<file path="src/rtl/display_pkg.sv">
// rtl/display_pkg.sv - shared scan states and 7-segment constants
package display_pkg;

  typedef enum logic [1:0] {
    IDLE  = 2'd0,
    SHOW  = 2'd1,
    GUARD = 2'd2
  } scan_state_t;

  // Active-low segment patterns, bit order {g,f,e,d,c,b,a}
  localparam logic [6:0] SEG_BLANK = 7'h7F;
  localparam logic [6:0] SEG_ALL   = 7'h00;

  // Hex glyphs 0..F, entry 15 listed first
  localparam logic [15:0][6:0] SEG_TABLE = {
    7'h0E, 7'h06, 7'h21, 7'h46,
    7'h03, 7'h08, 7'h10, 7'h00,
    7'h78, 7'h02, 7'h12, 7'h19,
    7'h30, 7'h24, 7'h79, 7'h40
  };

endpackage

</file>
<file path="src/rtl/seg7_decoder.sv">
// rtl/seg7_decoder.sv - combinational hex nibble to active-low segment decode
module seg7_decoder
  import display_pkg::*;
(
  input  logic [3:0] nibble,
  output logic [6:0] seg
);

  assign seg = SEG_TABLE[nibble];

endmodule

</file>
<file path="src/rtl/display_scan_ctrl.sv">
// rtl/display_scan_ctrl.sv - multiplexed 7-segment scan controller with guard blanking
module display_scan_ctrl
  import display_pkg::*;
#(
  parameter int N_DIGITS    = 4,
  parameter int DWELL_TICKS = 4,
  parameter int GUARD_TICKS = 1,
  localparam int IDX_W      = (N_DIGITS > 1) ? $clog2(N_DIGITS) : 1
) (
  input  logic                  clk,
  input  logic                  reset,
  input  logic                  tick,
  input  logic [4*N_DIGITS-1:0] digits,
  input  logic [N_DIGITS-1:0]   dig_en,
  input  logic                  lamp_test,
  output logic [6:0]            seg,
  output logic [N_DIGITS-1:0]   an,
  output logic [IDX_W-1:0]      cur_digit,
  output logic                  frame_done
);

  // Terminal counts; the counter clears on every state entry so it never wraps
  localparam logic [7:0] DWELL_LAST = 8'(DWELL_TICKS - 1);
  localparam logic [7:0] GUARD_LAST = 8'(GUARD_TICKS - 1);

  scan_state_t           state, state_nx;
  logic [7:0]            cnt, cnt_nx;
  logic [IDX_W-1:0]      cur_nx;
  logic                  fd_nx;
  logic [IDX_W-1:0]      lowest_idx, above_idx;
  logic                  above_found;
  logic [3:0]            nibble;
  logic [6:0]            dec_seg;
  logic [6:0]            seg_nx;
  logic [N_DIGITS-1:0]   an_nx;

  // Find the lowest enabled digit and the nearest enabled digit above the current one
  always_comb begin
    lowest_idx  = '0;
    above_idx   = '0;
    above_found = 1'b0;
    for (int i = N_DIGITS - 1; i >= 0; i--) begin
      if (dig_en[i]) begin
        lowest_idx = IDX_W'(i);
        if (i > int'(cur_digit)) begin
          above_idx   = IDX_W'(i);
          above_found = 1'b1;
        end
      end
    end
  end

  // Next-state logic: all sequencing happens only on tick
  always_comb begin
    state_nx = state;
    cnt_nx   = cnt;
    cur_nx   = cur_digit;
    fd_nx    = 1'b0;
    if (tick) begin
      if (dig_en == '0) begin
        state_nx = IDLE;
        cnt_nx   = '0;
      end else begin
        case (state)
          IDLE: begin
            state_nx = SHOW;
            cur_nx   = lowest_idx;
            cnt_nx   = '0;
          end
          SHOW: begin
            if (!dig_en[cur_digit] || (cnt == DWELL_LAST)) begin
              state_nx = GUARD;
              cnt_nx   = '0;
            end else begin
              cnt_nx = cnt + 8'd1;
            end
          end
          GUARD: begin
            if (cnt == GUARD_LAST) begin
              state_nx = SHOW;
              cnt_nx   = '0;
              cur_nx   = above_found ? above_idx : lowest_idx;
              fd_nx    = !above_found;
            end else begin
              cnt_nx = cnt + 8'd1;
            end
          end
          default: begin
            state_nx = IDLE;
            cnt_nx   = '0;
          end
        endcase
      end
    end
  end

  // Select the nibble of the digit that will be lit after this edge
  always_comb begin
    nibble = '0;
    for (int i = 0; i < N_DIGITS; i++) begin
      if (IDX_W'(i) == cur_nx) begin
        nibble = digits[4*i +: 4];
      end
    end
  end

  seg7_decoder u_dec (
    .nibble (nibble),
    .seg    (dec_seg)
  );

  // Output values to register: blank unless the next state is SHOW
  always_comb begin
    an_nx  = '1;
    seg_nx = SEG_BLANK;
    if (state_nx == SHOW) begin
      an_nx[cur_nx] = 1'b0;
      seg_nx        = lamp_test ? SEG_ALL : dec_seg;
    end
  end

  // State, counter and registered outputs
  always_ff @(posedge clk) begin
    if (reset) begin
      state      <= IDLE;
      cnt        <= '0;
      cur_digit  <= '0;
      frame_done <= 1'b0;
      an         <= '1;
      seg        <= SEG_BLANK;
    end else begin
      state      <= state_nx;
      cnt        <= cnt_nx;
      cur_digit  <= cur_nx;
      frame_done <= fd_nx;
      an         <= an_nx;
      seg        <= seg_nx;
    end
  end

endmodule
</file>
<file path="config.mk">
export PLATFORM = asap7
export DESIGN_NAME = display_scan_ctrl
export DESIGN_NICKNAME = d
export VERILOG_FILES = /design/src/rtl/display_pkg.sv /design/src/rtl/seg7_decoder.sv /design/src/rtl/display_scan_ctrl.sv
export SDC_FILE = /design/constraint.sdc
export NUM_CORES = 1
export LEC_CHECK = 0
export BUFFER_PORTS_ARGS = -buffer_cell BUFx2_ASAP7_75t_R
export CAP_MARGIN = 25
export CORE_UTILIZATION = 50
export CORNER = BC
export DETAILED_ROUTE_END_ITERATION = 10
export HOLD_SLACK_MARGIN = 2.0
export PLACE_DENSITY = 0.78
export SLEW_MARGIN = 20
export SYNTH_ARGS = -nofsm -noshare
export SYNTH_HDL_FRONTEND = slang
export SYNTH_SLANG_ARGS = --single-unit
</file>
<file path="constraint.sdc">
# times in ps, capacitances in fF
create_clock -name clk -period 385 [get_ports clk]
set_input_delay 0 -clock clk [delete_from_list [all_inputs] [get_ports clk]]
set_output_delay 0 -clock clk [all_outputs]
set_load 10 [all_outputs]
</file>
==> results of run 1 <==
[cell families (layout without fill, tap and decap cells)]
group	count (synthesis)	count (layout)	synth area share
simple gates	93	93	0.3279
xor+xnor	2	2	0.01259
buf+inv	45	82	0.1029
fa+ha+maj	1	1	0.004926
flops	24	24	0.2627
compound gates	58	58	0.2890
[state kept, by name, indices dropped and copies added (netlist names)]
| signal | cells |
|---|---|
| an | 4 |
| cnt | 8 |
| cur_digit | 2 |
| frame_done | 1 |
| seg | 7 |
| state | 2 |
[report_power, final]
group,internal [W],total (W),leakage (nW),switching [W]
sequential,0.000101,0.000104,3.58,0.00000363
combinational,0.0000485,0.000113,14.6,0.0000643
clock,0.0000122,0.0000428,0.179,0.0000306
[layer usage]
layer | share of wire | wire [um]
M2 | 0.38 | 180
M3 | 0.50 | 238
M4 | 0.078 | 37
M5 | 0.038 | 18
M6 | 0 | 0
M7 | 0 | 0
[Yosys cell counts, drive strengths merged (6+ instances only)]
cell    instances
DFFHQN         24
AND2           21
AND3           12
AO21           19
OR3            15
INV            32
NAND2          21
AOI211          6
OR4             6
BUF            13
[worst max-delay path by stage]
| stage | cells past startpoint | end | startpoint | slack, ps |
|---|---|---|---|---|
| 2_1_floorplan | 11 | seg[5] | cur_digit[0] | 77 |
| 3_3_place_gp | 9 | seg[6] | cnt[1] | 73 |
| 3_5_place_dp | 9 | seg[6] | cnt[1] | 69 |
| 4_1_cts | 10 | seg[6] | cnt[1] | 57 |
| 5_1_grt | 10 | seg[6] | state[0] | 45 |
| 6_report | 10 | seg[6] | cnt[1] | 54 |
[cell type report]
type	count	area [um2]
Fill cell	297	20.34
Multi-Input combinational cell	154	16.90
Sequential cell	24	6.998
Timing Repair Buffer	46	3.353
Tap cell	52	1.516
Inverter	32	1.400
Clock buffer	3	0.2187
Clock inverter	1	0.07290
[critical path: cells and delay by family (launching register included)]
kind            cells  cell delay, ps
buf+inv             1              14
compound gates      5             139
simple gates        4             116
flops               1              53
[per-stage QoR]
stage               hold slack, ps  area, um2  std cells
floorplan                    4.808      26.64        223
global placement             14.62      29.51        299
detailed placement           14.74      29.51        299
CTS                          3.319      30.46        312
global route                 4.788      30.46        312
finish                       4.283      30.46        312
[what timing repair did]
item                                    4_1_cts  5_1_grt
endpoints found under the setup margin        0        0
hold endpoints to repair                     14        0
hold buffers                                  9        0
==> metrics.csv, run 1 <==
stage;metric;value;unit
critical_path;critPathMaxStageDelay;53;ps
critical_path;cp_data_arrival_time;362;ps
cts;post_cts_resized;0;
global_route;use_m3;0.1422;
floorplan;io_pins;38;
cts;cts_inserted_buffers;3;
timing;clock_skew;3.477;ps
timing;tightest_slew;59.76;ps
worst_hold_path;hp-start;tick;
layout;final_common_cell;BUFx2;
floorplan;die_h;9.298;um
critical_path;timing.rr.end;seg[6];
synthesis;syn_inst;223;
layout;nets;285;
synthesis;ys.flop_type;DFFHQNx1;
critical_path;cp_data_required_time;416;ps
job;max_cap_violations;0;
synthesis;netlist_area;26.64;um2
timing;relSlewSlack;0.8133;
worst_hold_path;min_delay_path_depth;4;
global_route;track_usage;0.06921;
critical_path;cp_slowest_cell;DFFHQNx1;
global_route;m4_usage;0.02203;
synthesis;synth_top_area_frac;0.2627;
outcome;run_status;complete, no violations;
cts;cts.clk_slew.worst_paths;30;ps
global_route;grt_max_degree;17;
synthesis;ys_seq_area_frac;0.2627;
timing;fin_crit_sh;0.8586;
cts;insertion_delay;37;ps
layout;mostFrequentLayoutCells;BUFx2, INVx1, DFFHQNx1, NAND2x1;
cts;cts_tree;done;
floorplan;die_area;86.45;um2
global_route;grt_pass1_vias;1949;
global_route;gr-usage-m2;0.1511;
drt;first_pass_iters;4;
power_and_ir_drop;totalPowerFinal;0.0002600;W
drt;routedWlPerCell;1.522;um
placed_design;pre_cts_ws;68.61;ps
synthesis;yosys.area.top_type;DFFHQNx1;
critical_path;path_cells;AND4x1, NAND2x1, OR4x1, AO21x2, AO221x1, OA31x2, OR4x1, OA211x2, OAI21x1, BUFx2;
critical_path;rr_worst_depth;10;
critical_path;timing.rr.start;cnt[1];
global_route;overflow;0;
drt;drc;0;
floorplan;die_width;9.298;um
critical_path;critical_path_class;flip-flop to flip-flop;
drt;vias;2035;
drt;wirelength;475;um
global_route;grt_pass1_wl;811;um
synthesis;syn-num-nets;247;
power_and_ir_drop;p_per_area;8536;nW/um2
floorplan;core-area;50.80;um2
timing;finalSetupTns;0;ps
power_and_ir_drop;ir_drop;0.001897;V
cts;cts.sinks;24;
synthesis;synthArstFlopShare;0;
synthesis;avgSynthCellArea;0.1195;um2
placed_design;io_buffers;37;
timing;rsz0062_at_grt;false;
cts;postCtsSetupRepairBufs;0;
placed_design;place_hpwl;384.1;um
power_and_ir_drop;power_leakage;18.40;nW
timing;final-setup-viol-count;0;
critical_path;cp_common_cell;OR4x1;
timing;fin_ws;54.42;ps
cts;clockRootBuffer;BUFx2;
synthesis;ys_top_cells_by_area;DFFHQNx1, NAND2x1, AND2x2;
critical_path;end_kind;flip-flop;
timing;min_period;330.6;ps
drt;viasPerCell;6.522;
timing;final_hold_viol_count;0;
global_route;top_usage_layer;M2;
floorplan;initial_core_util;0.5244;
synthesis;ys_ff_latch;24;
critical_path;cp_max_fo;16;
critical_path;ff2ff_setup_slack;54;ps
worst_hold_path;min_to;cnt[0];
layout;antenna_cells;0;
drt;drtAntennaViolNets;0;
worst_hold_path;hold_class;primary input to flip-flop;
layout;area_growth;14.34;%
layout;utilization;0.5996;
synthesis;synth_warnings;1;
cts;cts-htree-levels;1;
timing;fmax;3025;MHz
critical_path;start_kind;flip-flop;
cts;cts_max_path_buffers;2;
floorplan;row_count;26;
layout;layout-drive-gt1-share;0.3769;
placed_design;gp_congestion;0.5141;
drt;dr.first_iter.drc_count;38;
synthesis;synthDistinctLibCells;38;
timing;drv_slew;0;
Note: power is estimated with default switching activity, not from simulation.
==> run 2: changes to the inputs <==
--- a/config.mk
+++ b/config.mk
@@ -11,6 +11,7 @@
 export CORNER = BC
 export DETAILED_ROUTE_END_ITERATION = 10
 export HOLD_SLACK_MARGIN = 2.0
+export MAX_ROUTING_LAYER = M5
 export PLACE_DENSITY = 0.78
 export SLEW_MARGIN = 20
 export SYNTH_ARGS = -nofsm -noshare
==> run 2 against run 1 <==
Effect of this change: via count is 1.8% higher; first-iteration DRC count is 39% lower; highest routed layer unchanged; total power is 1.6% higher; non-clock buffer count is 1 lower; critical path type unchanged; clock skew is 0.27 ps lower.
==> metrics.csv, run 2 (synthesis gave the netlist of run 1 again) <==
stage;metric;value;unit;change
placed_design;gp_congestion;0.5509;;+7.2%
critical_path;critPathMaxStageDelay;52;ps;about the same
placed_design;io_buffers;37;;unchanged
critical_path;critical_path_class;flip-flop to flip-flop;;
outcome;run_status;complete, no violations;;
cts;postCtsSetupRepairBufs;0;;unchanged
layout;reg.largest.list;cnt x8, seg x7, an x4;;
layout;nets;284;;-0.35%
cts;insertion_delay;36;ps;about the same
cts;cts_max_path_buffers;2;;unchanged
drt;wirelength;485;um;+2.1%
power_and_ir_drop;ir_drop;0.002039;V;+7.5%
floorplan;io_pins;38;;unchanged
global_route;grt_pass1_wl;813;um;+0.25%
timing;fin_hold_ws;2.935;ps;-1.347 ps
floorplan;initial_core_util;0.5244;;unchanged
layout;seqCellArea;6.998;um2;unchanged
power_and_ir_drop;p_per_area;8679;nW/um2;+1.7%
floorplan;core-area;50.80;um2;unchanged
layout;multi_input_area;16.90;um2;unchanged
timing;finalSetupTns;0;ps;unchanged
cts;cts_tree;done;;
timing;fmax;3010;MHz;-0.51%
timing;relSlewSlack;0.8123;;-0.0009390
layout;regMostFlops;cnt;;
timing;final_hold_viol_count;0;;unchanged
timing;clock_skew;3.210;ps;-0.2671 ps
cts;cts.clk_slew.worst_paths;31;ps;about the same
floorplan;die_h;9.298;um;unchanged
critical_path;path_cells;AND4x1, NAND2x1, OR4x1, AO21x2, AO221x1, OA31x2, OR4x1, OA211x2, OAI21x1, BUFx2;;
cts;cts.sinks;24;;unchanged
drt;dr.first_iter.drc_count;23;;-39%
placed_design;place_hpwl;387.8;um;+0.96%
layout;antenna_cells;0;;unchanged
global_route;track_usage;0.08948;;+0.02027
layout;area_growth;14.23;%;about the same
power_and_ir_drop;power_leakage;18.35;nW;-0.23%
global_route;overflow;0;;unchanged
drt;wl_m2;188;um;+4.4%
critical_path;cp_data_required_time;415;ps;about the same
drt;drc;0;;unchanged
timing;min_period;332.3;ps;+1.695 ps
critical_path;end_kind;flip-flop;;
layout;utilization;0.5990;;about the same
layout;layout-drive-gt1-share;0.3745;;-0.002406
layout;mostFrequentLayoutCells;BUFx2, INVx1, DFFHQNx1, NAND2x1;;
drt;drtAntennaViolNets;0;;unchanged
drt;first_pass_iters;3;;-1
global_route;grt_pass1_vias;1924;;-1.3%
timing;tightest_slew;60.06;ps;+0.3004 ps
drt;routed-wl-m3;250;um;+5.0%
drt;viasPerCell;6.662;;+2.1%
critical_path;cp_common_cell;OR4x1;;
floorplan;row_count;26;;unchanged
timing;fin_crit_sh;0.8630;;+0.004402
drt;vias;2072;;+1.8%
drt;routedWlPerCell;1.559;um;+2.4%
critical_path;cp_slowest_cell;DFFHQNx1;;
job;max_cap_violations;0;;unchanged
timing;drv_slew;0;;unchanged
critical_path;cp_data_arrival_time;362;ps;about the same
layout;final_common_cell;BUFx2;;
drt;m4_length;31;um;-16%
layout;largest_reg_flops;8;;unchanged
worst_hold_path;hold_class;primary input to flip-flop;;
floorplan;die_width;9.298;um;unchanged
timing;final-setup-viol-count;0;;unchanged
cts;clockRootBuffer;BUFx2;;
timing;rsz0062_at_grt;false;;
layout;n_fill_cell;307;;+3.4%
floorplan;die_area;86.45;um2;unchanged
critical_path;cp_max_fo;16;;unchanged
global_route;grt_max_degree;17;;unchanged
critical_path;start_kind;flip-flop;;
cts;cts_inserted_buffers;3;;unchanged
cts;cts-htree-levels;1;;unchanged
-- run 2: cell count changes in the layout (fill, tap and decap cells not counted), sizes merged --
cell  before  now
INV       33   32
-- run 2: path summary, 6_finish.rpt --
kind	to	startpoint	cells after the start	slack, ps
hold / removal	frame_done	reset	5	3
hold reg to reg	cnt[5]	cnt[5]	2	50
setup / recovery	seg[6]	cnt[1]	10	53
setup reg to reg	seg[6]	cnt[1]	10	53
-- run 2: power breakdown --
group	total (W)	switching, W	internal, W
Combinational	0.000113	0.0000645	0.0000486
Clock	0.0000465	0.0000296	0.0000169
Sequential	0.000104	0.00000366	0.000101
-- run 2: stage by stage --
step	cell area (um2)	total power (W)	instances	setup WS, ps
3_3_place_gp	29.51	0.0002182	299	72.70
3_5_place_dp	29.51	0.0002188	299	68.46
5_1_grt	30.43	0.0002710	311	45.63
4_1_cts	30.43	0.0002639	311	55.01
2_1_floorplan	26.64	0.0002065	223	77.49
6_report	30.43	0.0002641	311	52.73
-- run 2: cell type report --
cell class,count,area share
flip-flops and latches,24,0.2300
multi-input cells,154,0.5553
repair buffers,45,0.1078
clock buffers,4,0.01102
inverters,32,0.04600
well taps,52,0.04983
-- run 2: worst max-delay path: cells and delay by family, from the launching register on --
family	cells	cell delay [ps]
AOI/OAI and AO/OA	5	140
buffers and inverters	1	14
DFF	1	52
and+or+nand+nor	4	116
-- run 2: metal layers --
layer  up-vias  track usage  part of all wire
M6           0            -                 0
M3         108       0.1477              0.52
M4          21      0.01547             0.064
M5           0      0.01713             0.031
M1         850            -                 -
M7           -            -                 0
M2        1093       0.1506              0.39
-- run 2: what timing repair did --
action                                 4_1_cts  5_1_grt
endpoints found under the hold margin       14        0
hold buffers                                 8        0
resized for setup                            0        0
==> run 3: changes to the inputs <==
==> constraint.sdc (replaced) <==
# times in ps, capacitances in fF
create_clock -name clk -period 385 [get_ports clk]
set_input_delay 115.5 -clock clk [delete_from_list [all_inputs] [get_ports clk]]
set_output_delay 115.5 -clock clk [all_outputs]
set_load 10 [all_outputs]
==> run 3 against run 2 <==
Effect of this change: cell count is 1.6% higher; sequential share of layout area is 0.42 points lower; core utilization grew 1.1 points; sequential cell count stayed put; design area is 1.9% higher; fmax down 3.0%; clock-buffer cell count fell by 1; clock power fell by 6.5%; critical endpoint unchanged; largest cell class unchanged.
==> metrics.csv, run 3 (synthesis gave the netlist of run 1 again) <==
stage;metric;value;unit;change
outcome;run_status;complete, no violations;;
timing;tightest_slew;57.36;ps;-2.695 ps
cts;insertion_delay;37;ps;about the same
layout;regMostFlops;cnt;;
drt;viasPerCell;6.468;;-2.9%
critical_path;timing.rr.start;cnt[1];;
drt;routedWlPerCell;1.497;um;-4.0%
timing;fin_crit_sh;0.8896;;+0.02654
cts;clockRootBuffer;BUFx2;;
worst_hold_path;hp-start;cnt[5];;
critical_path;end_kind;flip-flop;;
layout;finalNonFillerCells;316;;+1.6%
placed_design;gp_congestion;0.5873;;+6.6%
layout;mostFrequentLayoutCells;BUFx2, INVx1, DFFHQNx1, NAND2x1;;
timing;final_hold_viol_count;0;;unchanged
cts;post_cts_resized;0;;unchanged
layout;n_fill_cell;293;;-4.6%
global_route;overflow;0;;unchanged
critical_path;start_kind;primary input;;
layout;seqCellArea;6.998;um2;unchanged
power_and_ir_drop;ir_drop;0.002292;V;+12%
timing;drv_slew;0;;unchanged
cts;ctsHoldBuffers;0;;-8
placed_design;place_inst;312;;+4.3%
global_route;grt_pass1_wl;811;um;-0.25%
timing;relSlewSlack;0.8207;;+0.008421
drt;first_pass_iters;4;;+1
floorplan;row_count;26;;unchanged
cts;cts_max_path_buffers;2;;unchanged
floorplan;die_width;9.298;um;unchanged
layout;layout-drive-gt1-share;0.3864;;+0.01185
floorplan;die_h;9.298;um;unchanged
cts;cts.clk_slew.worst_paths;32;ps;about the same
timing;finalSetupTns;0;ps;unchanged
placed_design;place_hpwl;397.3;um;+2.4%
timing;final-setup-viol-count;0;;unchanged
global_route;grt_max_degree;15;;-2
layout;largest_reg_flops;8;;unchanged
drt;dr.first_iter.drc_count;36;;+57%
critical_path;critical_path_class;primary input to flip-flop;;
cts;cts_inserted_buffers;3;;unchanged
power_and_ir_drop;p_per_area;8584;nW/um2;-1.1%
drt;wirelength;473;um;-2.5%
critical_path;cp_data_arrival_time;370;ps;+8 ps
floorplan;die_area;86.45;um2;unchanged
job;max_cap_violations;0;;unchanged
critical_path;cp_max_fo;9;;-7
timing;rsz0062_at_grt;false;;
floorplan;io_pins;38;;unchanged
cts;cts_tree;done;;
cts;cts.sinks;24;;unchanged
cts;postCtsSetupRepairBufs;0;;unchanged
power_and_ir_drop;totalPowerFinal;0.0002661;W;+0.76%
global_route;grt_pass1_vias;1900;;-1.2%
layout;area_growth;16.36;%;
floorplan;core-area;50.80;um2;unchanged
critical_path;cp_data_required_time;413;ps;-2 ps
timing;clock_skew;2.957;ps;-0.2532 ps
drt;vias;2044;;-1.4%
timing;min_period;342.5;ps;+10.22 ps
critical_path;startpoint;dig_en[1];;
layout;reg.largest.list;cnt x8, seg x7, an x4;;
layout;final_common_cell;BUFx2;;
cts;cts-htree-levels;1;;unchanged
placed_design;io_buffers;37;;unchanged
drt;drtAntennaViolNets;0;;unchanged
layout;multi_input_area;16.90;um2;unchanged
timing;fin_hold_ws;49.96;ps;+47.03 ps
floorplan;initial_core_util;0.5244;;unchanged
drt;drc;0;;unchanged
power_and_ir_drop;power_leakage;19.25;nW;+4.9%
layout;antenna_cells;0;;unchanged
layout;nets;289;;+1.8%
global_route;track_usage;0.08965;;+0.0001667
worst_hold_path;hold_class;flip-flop to flip-flop;;
timing;fmax;2920;MHz;-3.0%
-- run 3: changes by cell type in the layout (fill, tap and decap cells not counted) --
cell    change
INVx3       +1
BUFx4f      -1
BUFx2       -8
BUFx3      +12
BUFx6f      +1
-- run 3: metal layers --
layer  share of wire  vias to the layer above  track usage  wire length (um)
M1                 -                      861            -                 -
M4             0.070                       21      0.01688                33
M2              0.40                     1053       0.1524               189
M5             0.034                        0      0.02007                16
M7                 0                        -            -                 0
M3              0.49                      109       0.1433               234
M6                 0                        0            -                 0
-- run 3: through the flow --
stage / instance area [um2] / utilization / setup slack (ps)
3_3_place_gp: 30.71 / 0.6045 / 4.134
4_1_cts: 31.00 / 0.6102 / 44.04
3_5_place_dp: 30.71 / 0.6045 / 2.064
2_1_floorplan: 26.64 / - / 9.741
5_1_grt: 31.00 / 0.6102 / 37.53
6_report: 31.00 / 0.6102 / 42.51
-- run 3: path summary, 6_finish.rpt --
kind	end	slack, ps	cells after the start
max	seg[6]	43	11
min	cnt[5]	50	2
max reg2reg	seg[0]	84	10
min reg2reg	cnt[5]	50	2
-- run 3: where the power goes --
| part | internal (W) | leakage [nW] | switching (W) | total (W) |
|---|---|---|---|---|
| sequential | 0.000101 | 3.58 | 0.00000370 | 0.000104 |
| clock | 0.0000123 | 0.179 | 0.0000312 | 0.0000435 |
| combinational | 0.0000531 | 15.5 | 0.0000650 | 0.000118 |
| total | 0.000166 | 19.3 | 0.0000999 | 0.000266 |
-- run 3: area by class of cell --
type / instances / area share
timing repair buffer: 50 / 0.1256
multi-input combinational: 154 / 0.5452
clock inverter: 1 / 0.002352
sequential: 24 / 0.2258
inverter: 32 / 0.04516
tap: 52 / 0.04892
clock buffer: 3 / 0.007055
-- run 3: critical path, cell delays in order --
cell     delay (ps)
BUFx2            16
OR4x2            41
AND3x1           19
AO32x1           26
AO21x2           29
BUFx3            21
AND2x4           15
OA31x2           21
OR3x1            25
OA211x2          30
OAI21x1           9
